### config.mk
export PLATFORM = ihp-sg13g2
export DESIGN_NAME = tlk2711_rx_buf_sched
export DESIGN_NICKNAME = d
export VERILOG_FILES = /design/src/rtl/tlk2711_rx_buf_sched.sv
export SDC_FILE = /design/constraint.sdc
export NUM_CORES = 1
export LEC_CHECK = 0
export ABC_AREA = 0
export BUFFER_PORTS_ARGS = -buffer_cell sg13g2_buf_2
export CAP_MARGIN = 0
export CORE_UTILIZATION = 40
export DETAILED_ROUTE_END_ITERATION = 10
export PLACE_DENSITY = 0.67
export SETUP_SLACK_MARGIN = 0.3
export SLEW_MARGIN = 5
export SYNTH_ARGS = -nofsm -noshare
export SYNTH_HDL_FRONTEND = slang
export SYNTH_SLANG_ARGS = --single-unit
### constraint.sdc
create_clock -name clk -period 4.1 [get_ports clk]
set_input_delay 0.615 -clock clk [delete_from_list [all_inputs] [get_ports clk]]
set_output_delay 0.615 -clock clk [all_outputs]
set_load 0.01 [all_outputs]
### src/rtl/tlk2711_rx_buf_sched.sv
// Receive buffer scheduler for the TLK2711 RX link: walks a ring of DDR frame
// buffers, tracks host-owned buffers, and recovers the link after loss of sync.
module tlk2711_rx_buf_sched #(
  parameter int ADDR_WIDTH  = 32,
  parameter int NUM_BUF     = 4,
  parameter int DRAIN_MAX   = 4096,
  parameter int SRST_CYCLES = 4
) (
  input  logic                       clk,
  input  logic                       rst_n,
  input  logic                       i_enable,
  input  logic [ADDR_WIDTH-1:0]      i_base_addr,
  input  logic [ADDR_WIDTH-1:0]      i_buf_stride,
  input  logic [15:0]                i_frames_per_buf,
  input  logic                       i_buf_release,
  input  logic                       i_rx_interrupt,
  input  logic                       i_loss_interrupt,
  input  logic                       i_rx_fifo_empty,
  output logic                       o_rx_start,
  output logic [ADDR_WIDTH-1:0]      o_rx_base_addr,
  output logic                       o_rx_fifo_rd,
  output logic                       o_soft_rst,
  output logic                       o_buf_done,
  output logic [$clog2(NUM_BUF)-1:0] o_buf_idx,
  output logic [$clog2(NUM_BUF):0]   o_full_cnt,
  output logic [15:0]                o_loss_cnt,
  output logic                       o_drain_timeout,
  output logic [2:0]                 o_state
);

  localparam int IDX_W = $clog2(NUM_BUF);
  localparam int CNT_W = IDX_W + 1;
  localparam int DRN_W = $clog2(DRAIN_MAX + 1);
  localparam int SRC_W = $clog2(SRST_CYCLES + 1);

  typedef enum logic [2:0] {
    S_IDLE     = 3'd0,
    S_START    = 3'd1,
    S_RUN      = 3'd2,
    S_WAIT_BUF = 3'd3,
    S_DRAIN    = 3'd4,
    S_SRST     = 3'd5
  } state_e;

  state_e                  state_q, state_d;
  logic [IDX_W-1:0]        wr_idx_q, wr_idx_d;
  logic [15:0]             frame_cnt_q, frame_cnt_d;
  logic [CNT_W-1:0]        full_cnt_q, full_cnt_d;
  logic [15:0]             loss_cnt_q, loss_cnt_d;
  logic [DRN_W-1:0]        drain_cnt_q, drain_cnt_d;
  logic [SRC_W-1:0]        srst_cnt_q, srst_cnt_d;
  logic [ADDR_WIDTH-1:0]   base_addr_q, base_addr_d;
  logic                    buf_done_q, buf_done_d;
  logic [IDX_W-1:0]        buf_idx_q, buf_idx_d;
  logic                    timeout_q, timeout_d;
  logic [15:0]             fpb_eff;
  logic                    done;

  always_comb begin
    state_d     = state_q;
    wr_idx_d    = wr_idx_q;
    frame_cnt_d = frame_cnt_q;
    full_cnt_d  = full_cnt_q;
    loss_cnt_d  = loss_cnt_q;
    drain_cnt_d = drain_cnt_q;
    srst_cnt_d  = srst_cnt_q;
    base_addr_d = base_addr_q;
    buf_done_d  = 1'b0;
    buf_idx_d   = buf_idx_q;
    timeout_d   = timeout_q;
    done        = 1'b0;
    fpb_eff     = (i_frames_per_buf == 16'd0) ? 16'd1 : i_frames_per_buf;

    unique case (state_q)
      S_IDLE: begin
        if (i_enable) state_d = S_START;
      end
      S_START: begin
        frame_cnt_d = '0;
        state_d     = S_RUN;
      end
      S_RUN, S_WAIT_BUF: begin
        if (i_rx_interrupt) frame_cnt_d = frame_cnt_q + 16'd1;
        // Loss wins over a same-cycle completion; the frame is still counted.
        if (i_loss_interrupt || !i_enable) begin
          state_d     = S_DRAIN;
          drain_cnt_d = '0;
          if (i_loss_interrupt && loss_cnt_q != 16'hFFFF) loss_cnt_d = loss_cnt_q + 16'd1;
        end else if (state_q == S_RUN) begin
          if (i_rx_interrupt && (({1'b0, frame_cnt_q} + 17'd1) >= {1'b0, fpb_eff})) begin
            done    = 1'b1;
            state_d = S_WAIT_BUF;
          end
        end else if (full_cnt_q < CNT_W'(NUM_BUF)) begin
          state_d = S_START;
        end
      end
      S_DRAIN: begin
        if (i_rx_fifo_empty) begin
          state_d    = S_SRST;
          srst_cnt_d = '0;
        end else if (drain_cnt_q == DRN_W'(DRAIN_MAX - 1)) begin
          state_d    = S_SRST;
          srst_cnt_d = '0;
          timeout_d  = 1'b1;
        end else begin
          drain_cnt_d = drain_cnt_q + 1'b1;
        end
      end
      S_SRST: begin
        frame_cnt_d = '0;
        if (srst_cnt_q == SRC_W'(SRST_CYCLES - 1)) begin
          state_d = i_enable ? S_START : S_IDLE;
        end else begin
          srst_cnt_d = srst_cnt_q + 1'b1;
        end
      end
      default: state_d = S_IDLE;
    endcase

    if (done) begin
      buf_done_d = 1'b1;
      buf_idx_d  = wr_idx_q;
      wr_idx_d   = wr_idx_q + 1'b1;
    end

    if (done && !i_buf_release) begin
      full_cnt_d = full_cnt_q + 1'b1;
    end else if (!done && i_buf_release && full_cnt_q != '0) begin
      full_cnt_d = full_cnt_q - 1'b1;
    end

    // Address is latched as START is entered, using the post-completion index.
    if (state_d == S_START) begin
      base_addr_d = i_base_addr + ADDR_WIDTH'(wr_idx_d) * i_buf_stride;
    end
  end

  always_ff @(posedge clk or negedge rst_n) begin
    if (!rst_n) begin
      state_q     <= S_IDLE;
      wr_idx_q    <= '0;
      frame_cnt_q <= '0;
      full_cnt_q  <= '0;
      loss_cnt_q  <= '0;
      drain_cnt_q <= '0;
      srst_cnt_q  <= '0;
      base_addr_q <= '0;
      buf_done_q  <= 1'b0;
      buf_idx_q   <= '0;
      timeout_q   <= 1'b0;
    end else begin
      state_q     <= state_d;
      wr_idx_q    <= wr_idx_d;
      frame_cnt_q <= frame_cnt_d;
      full_cnt_q  <= full_cnt_d;
      loss_cnt_q  <= loss_cnt_d;
      drain_cnt_q <= drain_cnt_d;
      srst_cnt_q  <= srst_cnt_d;
      base_addr_q <= base_addr_d;
      buf_done_q  <= buf_done_d;
      buf_idx_q   <= buf_idx_d;
      timeout_q   <= timeout_d;
    end
  end

  assign o_rx_start      = (state_q == S_START);
  assign o_rx_base_addr  = base_addr_q;
  assign o_rx_fifo_rd    = (state_q == S_DRAIN) && !i_rx_fifo_empty;
  assign o_soft_rst      = (state_q == S_SRST);
  assign o_buf_done      = buf_done_q;
  assign o_buf_idx       = buf_idx_q;
  assign o_full_cnt      = full_cnt_q;
  assign o_loss_cnt      = loss_cnt_q;
  assign o_drain_timeout = timeout_q;
  assign o_state         = state_q;

endmodule

### ihp-sg13g2_excerpts/config.mk
# Some lines of ihp-sg13g2/config.mk
# The design's config.mk overrides what is set with ?=.
export DONT_USE_CELLS += \
sg13g2_lgcp_1 \
sg13g2_sighold \
sg13g2_slgcp_1 \
sg13g2_dfrbp_2
export CORE_MARGIN ?= 17.5
export PLACE_DENSITY ?= 0.65
export MIN_ROUTING_LAYER    ?= Metal2
export MAX_ROUTING_LAYER    ?= Metal5
### ihp-sg13g2_excerpts/tech.lef
# Some lines of ihp-sg13g2/lef/sg13g2_tech.lef
LAYER Metal2
  TYPE ROUTING ;
  DIRECTION VERTICAL ;
  PITCH 0.48 ;
  WIDTH 0.20 ;
END Metal2
LAYER Metal3
  TYPE ROUTING ;
  DIRECTION HORIZONTAL ;
  PITCH 0.42 ;
  WIDTH 0.20 ;
END Metal3
LAYER Metal4
  TYPE ROUTING ;
  DIRECTION VERTICAL ;
  PITCH 0.48 ;
  WIDTH 0.20 ;
END Metal4
LAYER Metal5
  TYPE ROUTING ;
  DIRECTION HORIZONTAL ;
  PITCH 0.42 ;
  WIDTH 0.20 ;
END Metal5
# Some lines of ihp-sg13g2/lef/sg13g2_stdcell.lef
SITE CoreSite
  CLASS CORE ;
  SIZE 0.48 BY 3.78 ;
END CoreSite
### ihp-sg13g2_excerpts/setRC.tcl
# Some lines of ihp-sg13g2/setRC.tcl
# Resistance in kohm and capacitance in pF, per um of wire. Final timing uses extracted values instead.
set_layer_rc -layer Metal2 -resistance 2.53519E-03 -capacitance 1.69121E-04
set_layer_rc -layer Metal3 -resistance 1.54329E-03 -capacitance 1.82832E-04
set_layer_rc -layer Metal4 -resistance 6.31424E-04 -capacitance 1.66454E-04
set_layer_rc -layer Metal5 -resistance 6.84051E-04 -capacitance 8.57431E-05
set_wire_rc -signal -resistance 2.07259E-03 -capacitance 1.73072E-04
set_wire_rc -clock -resistance 2.48603E-03 -capacitance 1.44812E-04
### ihp-sg13g2_excerpts/cells.lib
/* Excerpt of the cell library that the flow read, with its values unchanged. Cells: for some kinds
   of gate, the type with the most instances after synthesis of run 1. It also covers part of the
   worst setup path after synthesis of run 1. Delay tables are given for some arcs of that path, cut
   to the rows and columns near its slews and loads. Of an arc's conditions, only those that set its
   delay on the path are kept. The other tables are samples, cut to their first index points.
   Everything else is left out. */
/* ihp-sg13g2/lib/sg13g2_stdcell_typ_1p20V_25C.lib */
library (sg13g2_stdcell_typ_1p20V_25C) {
  delay_model : table_lookup;
  capacitive_load_unit (1,pf);
  leakage_power_unit : "1pW";
  time_unit : "1ns";
  voltage_unit : "1V";
  nom_temperature : 25;
  nom_voltage : 1.2;
  operating_conditions (sg13g2_stdcell_typ_1p20V_25C) {
    process : 1;
    temperature : 25;
    voltage : 1.2;
  }
  power_lut_template (POWER_7x7ds1) {
    variable_1 : input_transition_time;
    variable_2 : total_output_net_capacitance;
  }
  lu_table_template (TIMING_DELAY_7x7ds1) {
    variable_1 : input_net_transition;
    variable_2 : total_output_net_capacitance;
  }
  cell (sg13g2_a221oi_1) {
    area : 14.5152;
    pin (Y) {
      direction : "output";
      function : "!((A1*A2)+(B1*B2)+C1)";
      timing () {
        related_pin : "A1";
        timing_sense : negative_unate;
        timing_type : combinational;
        when : "(A2 * !B1 * !B2 * !C1)";
        cell_fall (TIMING_DELAY_7x7ds1) {
          index_1 ("0.0186, 0.0966, 0.174");
          index_2 ("0.001, 0.0234");
          values ( \
            "0.0513112, 0.151401", \
            "0.0874307, 0.193523", \
            "0.111719, 0.232021" \
          );
        }
      }
    }
    pin (A1) {
      direction : "input";
      capacitance : 0.00296655;
      rise_capacitance : 0.00294125;
      fall_capacitance : 0.00299185;
    }
    pin (A2) {
      direction : "input";
      capacitance : 0.00300247;
      rise_capacitance : 0.00305076;
      fall_capacitance : 0.00295419;
    }
    pin (B1) {
      direction : "input";
      capacitance : 0.00292453;
      rise_capacitance : 0.00291621;
      fall_capacitance : 0.00293285;
    }
    pin (B2) {
      direction : "input";
      capacitance : 0.00302059;
      rise_capacitance : 0.00308525;
      fall_capacitance : 0.00295594;
    }
    pin (C1) {
      direction : "input";
      capacitance : 0.0028559;
      rise_capacitance : 0.00293337;
      fall_capacitance : 0.00277843;
    }
  }
  cell (sg13g2_and3_2) {
    area : 12.7008;
    pin (X) {
      direction : "output";
      function : "(A*B*C)";
      timing () {
        related_pin : "B";
        timing_sense : positive_unate;
        timing_type : combinational;
        cell_rise (TIMING_DELAY_7x7ds1) {
          index_1 ("0.0186, 0.0966, 0.174");
          index_2 ("0.001, 0.0468");
          values ( \
            "0.121094, 0.210044", \
            "0.153584, 0.242931", \
            "0.179479, 0.270298" \
          );
        }
      }
    }
    pin (A) {
      direction : "input";
      capacitance : 0.00255446;
      rise_capacitance : 0.00255073;
      fall_capacitance : 0.00255819;
    }
    pin (B) {
      direction : "input";
      capacitance : 0.00252396;
      rise_capacitance : 0.00257083;
      fall_capacitance : 0.00247709;
    }
    pin (C) {
      direction : "input";
      capacitance : 0.00252784;
      rise_capacitance : 0.00258596;
      fall_capacitance : 0.00246972;
    }
  }
  cell (sg13g2_buf_1) {
    area : 7.2576;
    cell_leakage_power : 110.317;
    pin (X) {
      direction : "output";
      function : "A";
      timing () {
        related_pin : "A";
        timing_sense : positive_unate;
        timing_type : combinational;
        cell_rise (TIMING_DELAY_7x7ds1) {
          index_1 ("0.0186, 0.0966");
          index_2 ("0.001, 0.0234, 0.039");
          values ( \
            "0.0497009, 0.115315, 0.158891", \
            "0.0829743, 0.149228, 0.192875" \
          );
        }
      }
    }
    pin (A) {
      direction : "input";
      capacitance : 0.00226339;
      rise_capacitance : 0.00229273;
      fall_capacitance : 0.00223405;
    }
  }
  cell (sg13g2_nand2_1) {
    area : 7.2576;
    cell_leakage_power : 81.2456;
    pin (Y) {
      direction : "output";
      function : "!(A*B)";
      internal_power () {
        related_pin : "B";
        rise_power (POWER_7x7ds1) {
          index_1 ("0.0186, 0.0966");
          index_2 ("0.001, 0.0234, 0.039");
          values ( \
            "0.00191815, 0.00206323, 0.00203896", \
            "0.00176814, 0.00192937, 0.00193448" \
          );
        }
      }
    }
    pin (A) {
      direction : "input";
      capacitance : 0.00288593;
      rise_capacitance : 0.00292764;
      fall_capacitance : 0.00284422;
    }
    pin (B) {
      direction : "input";
      capacitance : 0.00297812;
      rise_capacitance : 0.00309603;
      fall_capacitance : 0.0028602;
    }
  }
  cell (sg13g2_nand4_1) {
    area : 10.8864;
    pin (Y) {
      direction : "output";
      function : "!(A*B*C*D)";
      timing () {
        related_pin : "D";
        timing_sense : negative_unate;
        timing_type : combinational;
        cell_fall (TIMING_DELAY_7x7ds1) {
          index_1 ("0.0966, 0.174");
          index_2 ("0.001, 0.0234, 0.039");
          values ( \
            "0.108794, 0.289985, 0.412895", \
            "0.1265, 0.313436, 0.436884" \
          );
        }
      }
    }
    pin (A) {
      direction : "input";
      capacitance : 0.00287103;
      rise_capacitance : 0.00290247;
      fall_capacitance : 0.00283958;
    }
    pin (B) {
      direction : "input";
      capacitance : 0.00301034;
      rise_capacitance : 0.00310698;
      fall_capacitance : 0.00291369;
    }
    pin (C) {
      direction : "input";
      capacitance : 0.00302907;
      rise_capacitance : 0.00313842;
      fall_capacitance : 0.00291972;
    }
    pin (D) {
      direction : "input";
      capacitance : 0.00299934;
      rise_capacitance : 0.00312127;
      fall_capacitance : 0.00287742;
    }
  }
  cell (sg13g2_nor2_1) {
    area : 7.2576;
    cell_leakage_power : 82.9235;
    pin (Y) {
      direction : "output";
      function : "!(A+B)";
    }
    pin (A) {
      direction : "input";
      capacitance : 0.00304068;
      rise_capacitance : 0.00301218;
      fall_capacitance : 0.00306918;
    }
    pin (B) {
      direction : "input";
      capacitance : 0.00291906;
      rise_capacitance : 0.00299277;
      fall_capacitance : 0.00284534;
    }
  }
  cell (sg13g2_nor4_2) {
    area : 21.7728;
    pin (Y) {
      direction : "output";
      function : "!(A+B+C+D)";
      timing () {
        related_pin : "A";
        timing_sense : negative_unate;
        timing_type : combinational;
        cell_fall (TIMING_DELAY_7x7ds1) {
          index_1 ("0.0966, 0.174, 0.3294, 0.6408");
          index_2 ("0.001, 0.0468");
          values ( \
            "0.0613894, 0.131976", \
            "0.0820734, 0.169756", \
            "0.110979, 0.227688", \
            "0.150344, 0.312697" \
          );
        }
      }
    }
    pin (A) {
      direction : "input";
      capacitance : 0.00575888;
      rise_capacitance : 0.00569235;
      fall_capacitance : 0.0058254;
    }
    pin (B) {
      direction : "input";
      capacitance : 0.00571716;
      rise_capacitance : 0.00569981;
      fall_capacitance : 0.0057345;
    }
    pin (C) {
      direction : "input";
      capacitance : 0.00567206;
      rise_capacitance : 0.00570015;
      fall_capacitance : 0.00564397;
    }
    pin (D) {
      direction : "input";
      capacitance : 0.00553397;
      rise_capacitance : 0.00571868;
      fall_capacitance : 0.00534926;
    }
  }
  cell (sg13g2_o21ai_1) {
    area : 9.072;
    cell_leakage_power : 126.64;
    pin (Y) {
      direction : "output";
      function : "!((A1+A2)*B1)";
      timing () {
        related_pin : "A1";
        timing_sense : negative_unate;
        timing_type : combinational;
        cell_rise (TIMING_DELAY_7x7ds1) {
          index_1 ("0.0186, 0.0966");
          index_2 ("0.001, 0.0234");
          values ( \
            "0.0668415, 0.223627", \
            "0.0953483, 0.256032" \
          );
        }
      }
      internal_power () {
        related_pin : "B1";
        rise_power (POWER_7x7ds1) {
          index_1 ("0.0186, 0.0966, 0.174");
          index_2 ("0.001, 0.0234");
          values ( \
            "0.00172614, 0.00224959", \
            "0.00156982, 0.00200902", \
            "0.00172095, 0.00186158" \
          );
        }
      }
    }
    pin (A1) {
      direction : "input";
      capacitance : 0.00337155;
      rise_capacitance : 0.00346418;
      fall_capacitance : 0.00327892;
    }
    pin (A2) {
      direction : "input";
      capacitance : 0.0033406;
      rise_capacitance : 0.00352754;
      fall_capacitance : 0.00315366;
    }
    pin (B1) {
      direction : "input";
      capacitance : 0.00320963;
      rise_capacitance : 0.00329962;
      fall_capacitance : 0.00311964;
    }
  }
  cell (sg13g2_or4_1) {
    area : 14.5152;
    pin (X) {
      direction : "output";
      function : "(A+B+C+D)";
      timing () {
        related_pin : "B";
        timing_sense : positive_unate;
        timing_type : combinational;
        cell_fall (TIMING_DELAY_7x7ds1) {
          index_1 ("0.0186, 0.0966");
          index_2 ("0.001, 0.0234, 0.039");
          values ( \
            "0.181325, 0.268258, 0.309495", \
            "0.207851, 0.294941, 0.336359" \
          );
        }
      }
    }
    pin (A) {
      direction : "input";
      capacitance : 0.00258785;
      rise_capacitance : 0.00260102;
      fall_capacitance : 0.00257468;
    }
    pin (B) {
      direction : "input";
      capacitance : 0.00249715;
      rise_capacitance : 0.00253225;
      fall_capacitance : 0.00246206;
    }
    pin (C) {
      direction : "input";
      capacitance : 0.00246439;
      rise_capacitance : 0.00251537;
      fall_capacitance : 0.00241342;
    }
    pin (D) {
      direction : "input";
      capacitance : 0.00238229;
      rise_capacitance : 0.00248657;
      fall_capacitance : 0.00227801;
    }
  }
}
## Use of the excerpt's cells after synthesis of run 1

Instances and area:

| library cell | number | area of all instances (um2) |
|---|---|---|
| nand2_1 | 187 | 1357.2 |
| o21ai_1 | 183 | 1660.2 |
| nor2_1 | 124 | 899.9 |
| buf_1 | 106 | 769.3 |
| a221oi_1 | 40 | 580.6 |
| nand4_1 | 40 | 435.5 |
| or4_1 | 7 | 101.6 |
| nor4_2 | 5 | 108.9 |
| and3_2 | 2 | 25.4 |
| other types (27) | 831 | 12336.6 |
| all cells | 1525 | 18275.2 |

## Cell delays on the worst setup path before layout of run 1

Ideal clock, no wire load.

| launch | value |
|---|---|
| path kind | input-to-reg |
| input arrival | 0.6150 ns |

Arc by arc:

| library cell | timing arc | edge in and out | input slew (ns) | output load (pF) | cell delay (ns) |
|---|---|---|---|---|---|
| nor4_1 | A to Y | fall to rise | 0.0000 | 0.0031 | 0.1351 |
| nand4_1 | D to Y | rise to fall | 0.1148 | 0.0032 | 0.1305 |
| o21ai_1 | A2 to Y | fall to rise | 0.0806 | 0.0031 | 0.0972 |
| nand4_1 | B to Y | rise to fall | 0.0762 | 0.0030 | 0.1066 |
| a221oi_1 | A1 to Y | fall to rise | 0.0815 | 0.0027 | 0.1447 |
| buf_2 | A to X | rise to rise | 0.1052 | 0.0197 | 0.1253 |
| or4_1 | C to X | rise to rise | 0.0540 | 0.0023 | 0.0850 |
| buf_1 | A to X | rise to rise | 0.0241 | 0.0119 | 0.0841 |
| buf_2 | A to X | rise to rise | 0.0583 | 0.0295 | 0.1192 |
| buf_2 | A to X | rise to rise | 0.0713 | 0.0309 | 0.1276 |
| a221oi_1 | A2 to Y | rise to fall | 0.0742 | 0.0025 | 0.0856 |
| or4_1 | B to X | fall to fall | 0.0706 | 0.0054 | 0.2159 |
| [5 not listed] | n/a | n/a | n/a | n/a | n/a |
| nor4_2 | A to Y | rise to fall | 0.1742 | 0.0033 | 0.0865 |
| o21ai_1 | A1 to Y | fall to rise | 0.0551 | 0.0039 | 0.1004 |
| buf_4 | A to X | rise to rise | 0.0789 | 0.0235 | 0.1217 |
| a221oi_1 | A1 to Y | rise to fall | 0.0426 | 0.0058 | 0.0844 |
| nor3_2 | A to Y | fall to rise | 0.0912 | 0.0121 | 0.1432 |
| a22oi_1 | B1 to Y | rise to fall | 0.1165 | 0.0026 | 0.0768 |
| buf_2 | A to X | fall to fall | 0.0530 | 0.0232 | 0.1072 |
| o21ai_1 | A1 to Y | fall to rise | 0.0486 | 0.0026 | 0.0889 |
| and3_2 | B to X | rise to rise | 0.0719 | 0.0110 | 0.1627 |
| nand3b_1 | A_N to Y | rise to rise | 0.0501 | 0.0080 | 0.0888 |
| nor4_1 | D to Y | rise to fall | 0.0587 | 0.0023 | 0.0423 |
| or3_1 | C to X | fall to fall | 0.0560 | 0.0014 | 0.1278 |

| end of the path | value |
|---|---|
| data arrival time | 4.0580 ns |
| required time | 3.9787 ns |
| slack | -0.0793 ns |

==> flow_metrics.tcl, run 1 <==
set metrics [dict create \
    outcome "finished with violations" \
    violations "max-fanout violations, negative setup slack" \
    vias_per_cell 6.19 \
    slowest_stage "a221oi_1" \
    cp_common_cell "buf_1" \
    place_hpwl_um 39800 \
    synth_xor_area_frac 0.0826 \
    hp-class "register to register" \
    antenna_cells 0 \
    io_buffer_count 147 \
    routed_wl_um 51000 \
    numCtsBuffers 17 \
    rrSetupSlack_ns -0.71 \
    maxSlewViolCount 0 \
    leakage_nw 1440 \
    place_congestion 0.530 \
    synthMuxAreaShare 0.0179 \
    setup_ws_ns -0.738 \
    finalClockSkew_ns 0.0175 \
    first_global_vias 12400 \
    taps 0 \
    wl_per_cell_um 24.5 \
    endpoint_kind "register" \
    drtAntennaViolNets 0 \
    rsz0062_at_grt "true" \
    syn_avg_cell_area_sq_um 12.0 \
    cts_hold_buffers 0 \
    die_w_um 249 \
    grt-ovfl-total 0 \
    clk_latency_ns 0.31 \
    grt_start_max_net_pins 17 \
    path_buf_inv 34 \
    vias 12900 \
    dieArea_sq_um 61900 \
    core_sq_um 45100 \
    final_core_util 0.533 \
    clock-root-buffer "buf_8" \
    dp_slack_ns -0.723 \
    fin_crit_ns 4.84 \
    crit_path_end "o_rx_base_addr[5]" \
    peakVddDrop_mv 7.02 \
    fin_hold_ws_ns 0.281 \
    synth.distinct_cells 36 \
    drtIter0Drc 895 \
    slowest_delay_ns 0.20 \
    crit_cells 47 \
    nNetsFinal 2171 \
    final_hold_viol_count 0 \
    fmax_ghz 0.207 \
    finalSetupViolCount 18 \
    startpoint_type "input pin" \
    syn_to_final_growth_pct 31.6 \
    die_h_um 249 \
    synth-seq-cells 92 \
    cts_tree "built" \
    grt_pass1_wl_um 78800 \
    synthCells 1525 \
    drive_gt1_frac 0.151 \
    synth_warnings 1 \
    timing.rr.end "o_rx_base_addr[5]" \
    cts.htree.levels 4 \
    fillCellCount 2721 \
    reg2reg_from "frame_cnt_q[3]" \
    initial_core_util 0.405 \
    reg2reg_depth 50 \
    dr.pass1.iters 5 \
    cap_viol_max_count 0 \
    grt_antenna_before_repair 0 \
    rows 56 \
    worst_pin_slew_ns 0.361 \
    drv_fanout 1 \
    synth_compound_area_frac 0.220 \
    relSlewSlack 0.856 \
    path_delay_family "buffers and inverters" \
    synth_simple_gate_area_frac 0.349 \
    synth_comb_area_leader "simple AND/OR/NAND/NOR gates" \
    crit_required_ns 4.27 \
    clock_path_buffers 2 \
    p_total_mw 3.82 \
    power_density_nw_per_um2 159 \
    cts.clk_slew.worst_paths_ns 0.03 \
    startpoint "i_frames_per_buf[13]" \
    synth-seq-area-share 0.247 \
    io_pins 148 \
    clock_sinks 92 \
    drc 0 \
    critPathMaxFanout 8 \
    crit_type "input pin to register" \
    syn-num-nets 1612 \
    grt_usage 0.106 \
    synth_area_sq_um 18300 \
    finalCritPeriodShare 1.18 \
    worstPathArrival_ns 5.01 \
]
-- layout make-up --
cell class              count  area (sq um)  area share
clock buffers              17           749      0.0312
clock inverters             4          21.8    0.000906
inverters                  57           318      0.0132
multi-input cells        1233         12400       0.517
flip-flops and latches     92          4510       0.188
repair buffers            683          6010       0.250
-- Yosys cell counts (all sizes together) --
cell | n | area (sq um)
nor4 | 24 | 316
nand4 | 40 | 435
nand3 | 97 | 880
nand2b | 34 | 308
and2 | 50 | 454
buf | 143 | 1220
o21ai | 183 | 1660
and3 | 13 | 165
mux2 | 18 | 327
xor2 | 25 | 363
and4 | 9 | 131
a21oi | 93 | 860
nor2b | 32 | 290
nor2 | 126 | 922
a221oi | 40 | 581
a22oi | 34 | 369
or3 | 15 | 191
or2 | 30 | 272
dfrbpq | 92 | 4510
nand2 | 187 | 1360
nor3 | 43 | 412
a21o | 43 | 546
nand3b | 11 | 140
xnor2 | 79 | 1150
or4 | 7 | 102
inv | 57 | 318
-- logic make-up (layout without fill, tap and decap cells) --
group / count (synthesis) / in the layout
AOI/OAI and AO/OA: 393 / 393
DFF: 92 / 92
and+or+nand+nor: 718 / 718
buffers and inverters: 200 / 761
muxes: 18 / 18
xor gates and xnor gates: 104 / 104
-- per-layer routing --
metal	GRT usage	vias up	wire length, um
Metal4	0.00773	20	3900
Metal1	-	6498	-
Metal5	0	-	90
Metal3	0.160	579	21000
Metal2	0.269	5823	26000
-- worst reg2reg max path, delay by kind of cell, from the launching register on --
kind | cells | stage delay, ns
AO/OA/AOI/OAI | 5 | 0.59
XOR/XNOR | 2 | 0.22
buffers and inverters | 37 | 2.92
flip-flops | 1 | 0.18
multiplexers | 1 | 0.13
AND/OR/NAND/NOR | 5 | 0.62
-- stage by stage --
stage / std cells / setup TNS (ns) / cell area [sq um]
after floorplan: 1525 / 0 / 18400
after global routing: 2086 / -13.09 / 24000
after global placement: 1928 / -2.69 / 21600
final: 2086 / -8.04 / 24000
after CTS: 2043 / -2.14 / 23500
after detailed placement: 1928 / -6.00 / 21600
-- power by group --
part | internal [mW] | switching, mW
Sequential | 1.52 | 0.112
Combinational | 0.590 | 0.730
Clock | 0.587 | 0.281
-- state kept, by name, indices dropped and copies added, names as in the netlist --
signal / cells
o_full_cnt: 3
o_rx_base_addr: 32
o_loss_cnt: 16
srst_cnt_q: 3
o_state: 3
o_drain_timeout: 1
frame_cnt_q: 16
o_buf_idx: 2
o_buf_done: 1
wr_idx_q: 2
drain_cnt_q: 13
-- how the worst min path moves through the flow --
stage | startpoint | endpoint | slack (ns) | cells past startpoint
2_1_floorplan | srst_cnt_q[2] | srst_cnt_q[2] | 0.26 | 1
3_3_place_gp | drain_cnt_q[12] | drain_cnt_q[12] | 0.27 | 1
3_5_place_dp | o_rx_base_addr[13] | o_rx_base_addr[13] | 0.28 | 2
4_1_cts | o_rx_base_addr[13] | o_rx_base_addr[13] | 0.28 | 2
5_1_grt | srst_cnt_q[2] | srst_cnt_q[2] | 0.30 | 1
6_report | o_rx_base_addr[23] | o_rx_base_addr[23] | 0.28 | 2
-- cells in the final DEF (no fill, tap or decap), drive strengths merged, types with 30 or more instances in the layout --
master	instances
a221oi	40
nand3	97
nand2	187
a21o	43
buf	700
nor3	43
or2	30
a21oi	93
xnor2	79
nor2b	32
and2	50
dfrbpq	92
inv	61
a22oi	34
o21ai	183
nand4	40
nand2b	34
nor2	126
-- what timing repair did --
item | 4_1_cts | 5_1_grt
setup buffers | 94 | 43
gates resized for setup | 52 | 52
pin swaps | 82 | 66
endpoints found under the setup margin | 20 | 27
Power figures use the tool's default switching activity.
==> run 2, diff against run 1 <==
--- a/config.mk
+++ b/config.mk
@@ -8,9 +8,9 @@
 export ABC_AREA = 0
 export BUFFER_PORTS_ARGS = -buffer_cell sg13g2_buf_2
 export CAP_MARGIN = 0
-export CORE_UTILIZATION = 40
+export CORE_UTILIZATION = 50
 export DETAILED_ROUTE_END_ITERATION = 10
-export PLACE_DENSITY = 0.67
+export PLACE_DENSITY = 0.8
 export SETUP_SLACK_MARGIN = 0.3
 export SLEW_MARGIN = 5
 export SYNTH_ARGS = -nofsm -noshare
==> flow_metrics.tcl, run 2 (synthesis results as in run 1) <==
set metrics [dict create \
    wl_per_cell_um 24.7 \
    cts.htree.levels 4 \
    drc 0 \
    wl_metal3_um 20400 \
    grt_start_max_net_pins 17 \
    cap_viol_max_count 0 \
    drtIter0Drc 1119 \
    clock-root-buffer "buf_8" \
    worst_pin_slew_ns 0.438 \
    cts.clk_slew.worst_paths_ns 0.03 \
    leakage_nw 927 \
    grt-ovfl-total 0 \
    initial_core_util 0.507 \
    startpoint_type "register" \
    finalClockSkew_ns 0.00558 \
    metal2Wirelength_um 25200 \
    io_buffer_count 147 \
    drv_fanout 1 \
    crit_required_ns 4.26 \
    fmax_ghz 0.215 \
    wl_metal4_um 5720 \
    power_density_nw_per_um2 162 \
    cts_tree "built" \
    holdPathStages 1 \
    dieArea_sq_um 51200 \
    worstPathArrival_ns 4.82 \
    grt_antenna_before_repair 0 \
    clkPwrFrac 0.226 \
    placed_area_sq_um 21600 \
    clk_latency_ns 0.30 \
    place_congestion 0.518 \
    fin_hold_ws_ns 0.277 \
    setup_ws_ns -0.554 \
    critPathMaxFanout 8 \
    rsz0062_at_grt "true" \
    taps 0 \
    nNetsFinal 2167 \
    endpoint_kind "register" \
    final_core_util 0.658 \
    finalCritPeriodShare 1.14 \
    grt_pass1_wl_um 78800 \
    vias_per_cell 6.49 \
    largest_reg_flops 32 \
    fillCellCount 1828 \
    die_w_um 226 \
    finalSetupViolCount 14 \
    die_h_um 226 \
    swShare 0.299 \
    maxSlewViolCount 0 \
    hp-class "register to register" \
    crit_type "register to register" \
    grt_usage 0.127 \
    routed_wl_um 51400 \
    outcome "finished with violations" \
    place_hpwl_um 38400 \
    fin_crit_ns 4.65 \
    comb_power_share 0.350 \
    intPower_mw 2.68 \
    cp_common_cell "buf_1" \
    syn_to_final_growth_pct 29.7 \
    slowest_stage "a221oi_1" \
    drive_gt1_frac 0.136 \
    p_switching_mw 1.15 \
    violations "max-fanout violations, negative setup slack" \
    multiInputGateArea_sq_um 12400 \
    final_cell_mix "buf_1, buf_2, nand2_1" \
    slowest_delay_ns 0.24 \
    core_sq_um 36000 \
    antenna_cells 0 \
    reg2reg_depth 47 \
    first_global_vias 12300 \
    dr.pass1.iters 8 \
    peakVddDrop_mv 3.47 \
    layout_commonest_cell "buf_1" \
    p_seq_frac 0.424 \
    rows 50 \
    drtAntennaViolNets 0 \
    finish.instance_area_sq_um 23700 \
    clock_sinks 92 \
    vias 13500 \
    numCtsBuffers 17 \
    final_hold_viol_count 0 \
    relSlewSlack 0.825 \
    ff_latch_area_sq_um 4510 \
    clock_path_buffers 2 \
    io_pins 148 \
]
==> run 2: cell types whose count changed in the layout (fill, tap and decap cells not counted), moves of 3 or more <==
cell / delta
buf_4: -6
buf_1: +20
buf_16: -4
nand2_2: -3
nand2_1: +3
buf_2: -10
buf_8: -4
==> run 2: path summary, 6_finish.rpt <==
check | startpoint | endpoint | slack (ns)
worst max-delay path | frame_cnt_q[3] | o_rx_base_addr[3] | -0.55
worst min-delay path | srst_cnt_q[2] | srst_cnt_q[2] | 0.28
worst min register to register | srst_cnt_q[2] | srst_cnt_q[2] | 0.28
worst max register to register | frame_cnt_q[3] | o_rx_base_addr[3] | -0.55
min in group asynchronous | rst_n | frame_cnt_q[12] | 0.50
max in group asynchronous | rst_n | o_loss_cnt[3] | 2.59
==> run 2: layout make-up <==
type / instances / share of cell area
flip-flops and latches: 92 / 0.190
clock buffers: 17 / 0.0316
inverters: 57 / 0.0134
clock inverters: 4 / 0.000919
repair buffers: 679 / 0.241
multi-input cells: 1233 / 0.523
==> run 2: routing by layer <==
| metal | vias to the layer above | GRT usage | part of all wire |
|---|---|---|---|
| Metal1 | 6493 | - | - |
| Metal5 | - | 0 | 0.00090 |
| Metal4 | 10 | 0.0101 | 0.11 |
| Metal2 | 6124 | 0.338 | 0.49 |
| Metal3 | 883 | 0.179 | 0.40 |
==> run 2: power groups by stage <==
stage | Clock [mW] | Combinational, mW | Sequential [mW]
final | 0.868 | 1.34 | 1.63
after CTS | 0.874 | 1.28 | 1.63
after global routing | 0.910 | 1.47 | 1.64
after global placement | 0 | 1.19 | 1.63
after detailed placement | 0 | 1.23 | 1.64
after floorplan | 0 | 0.736 | 1.63
==> run 2: repair_timing <==
action	in CTS	in global routing
gates resized for setup	29	34
gates cloned	0	0
endpoints found under the setup margin	16	24
pin swaps	47	74
hold buffers	0	0
setup buffers	92	36
==> run 2: stage by stage <==
stage               TNS (ns)  power [mW]  worst slack [ns]  std cells
floorplan                  0        2.36             0.110       1525
global placement       -1.46        2.82            -0.293       1933
detailed placement     -2.41        2.87            -0.456       1933
CTS                    -1.05        3.78            -0.169       2046
global route          -10.10        4.02            -0.829       2082
finish                 -5.05        3.83            -0.554       2082
==> run 2: worst max-delay path: cells and delay by family (launching register included) <==
| family | cells | cell delay (ns) |
|---|---|---|
| flops | 1 | 0.18 |
| xor+xnor | 1 | 0.09 |
| compound gates | 6 | 0.90 |
| buf+inv | 34 | 2.69 |
| simple gates | 6 | 0.68 |
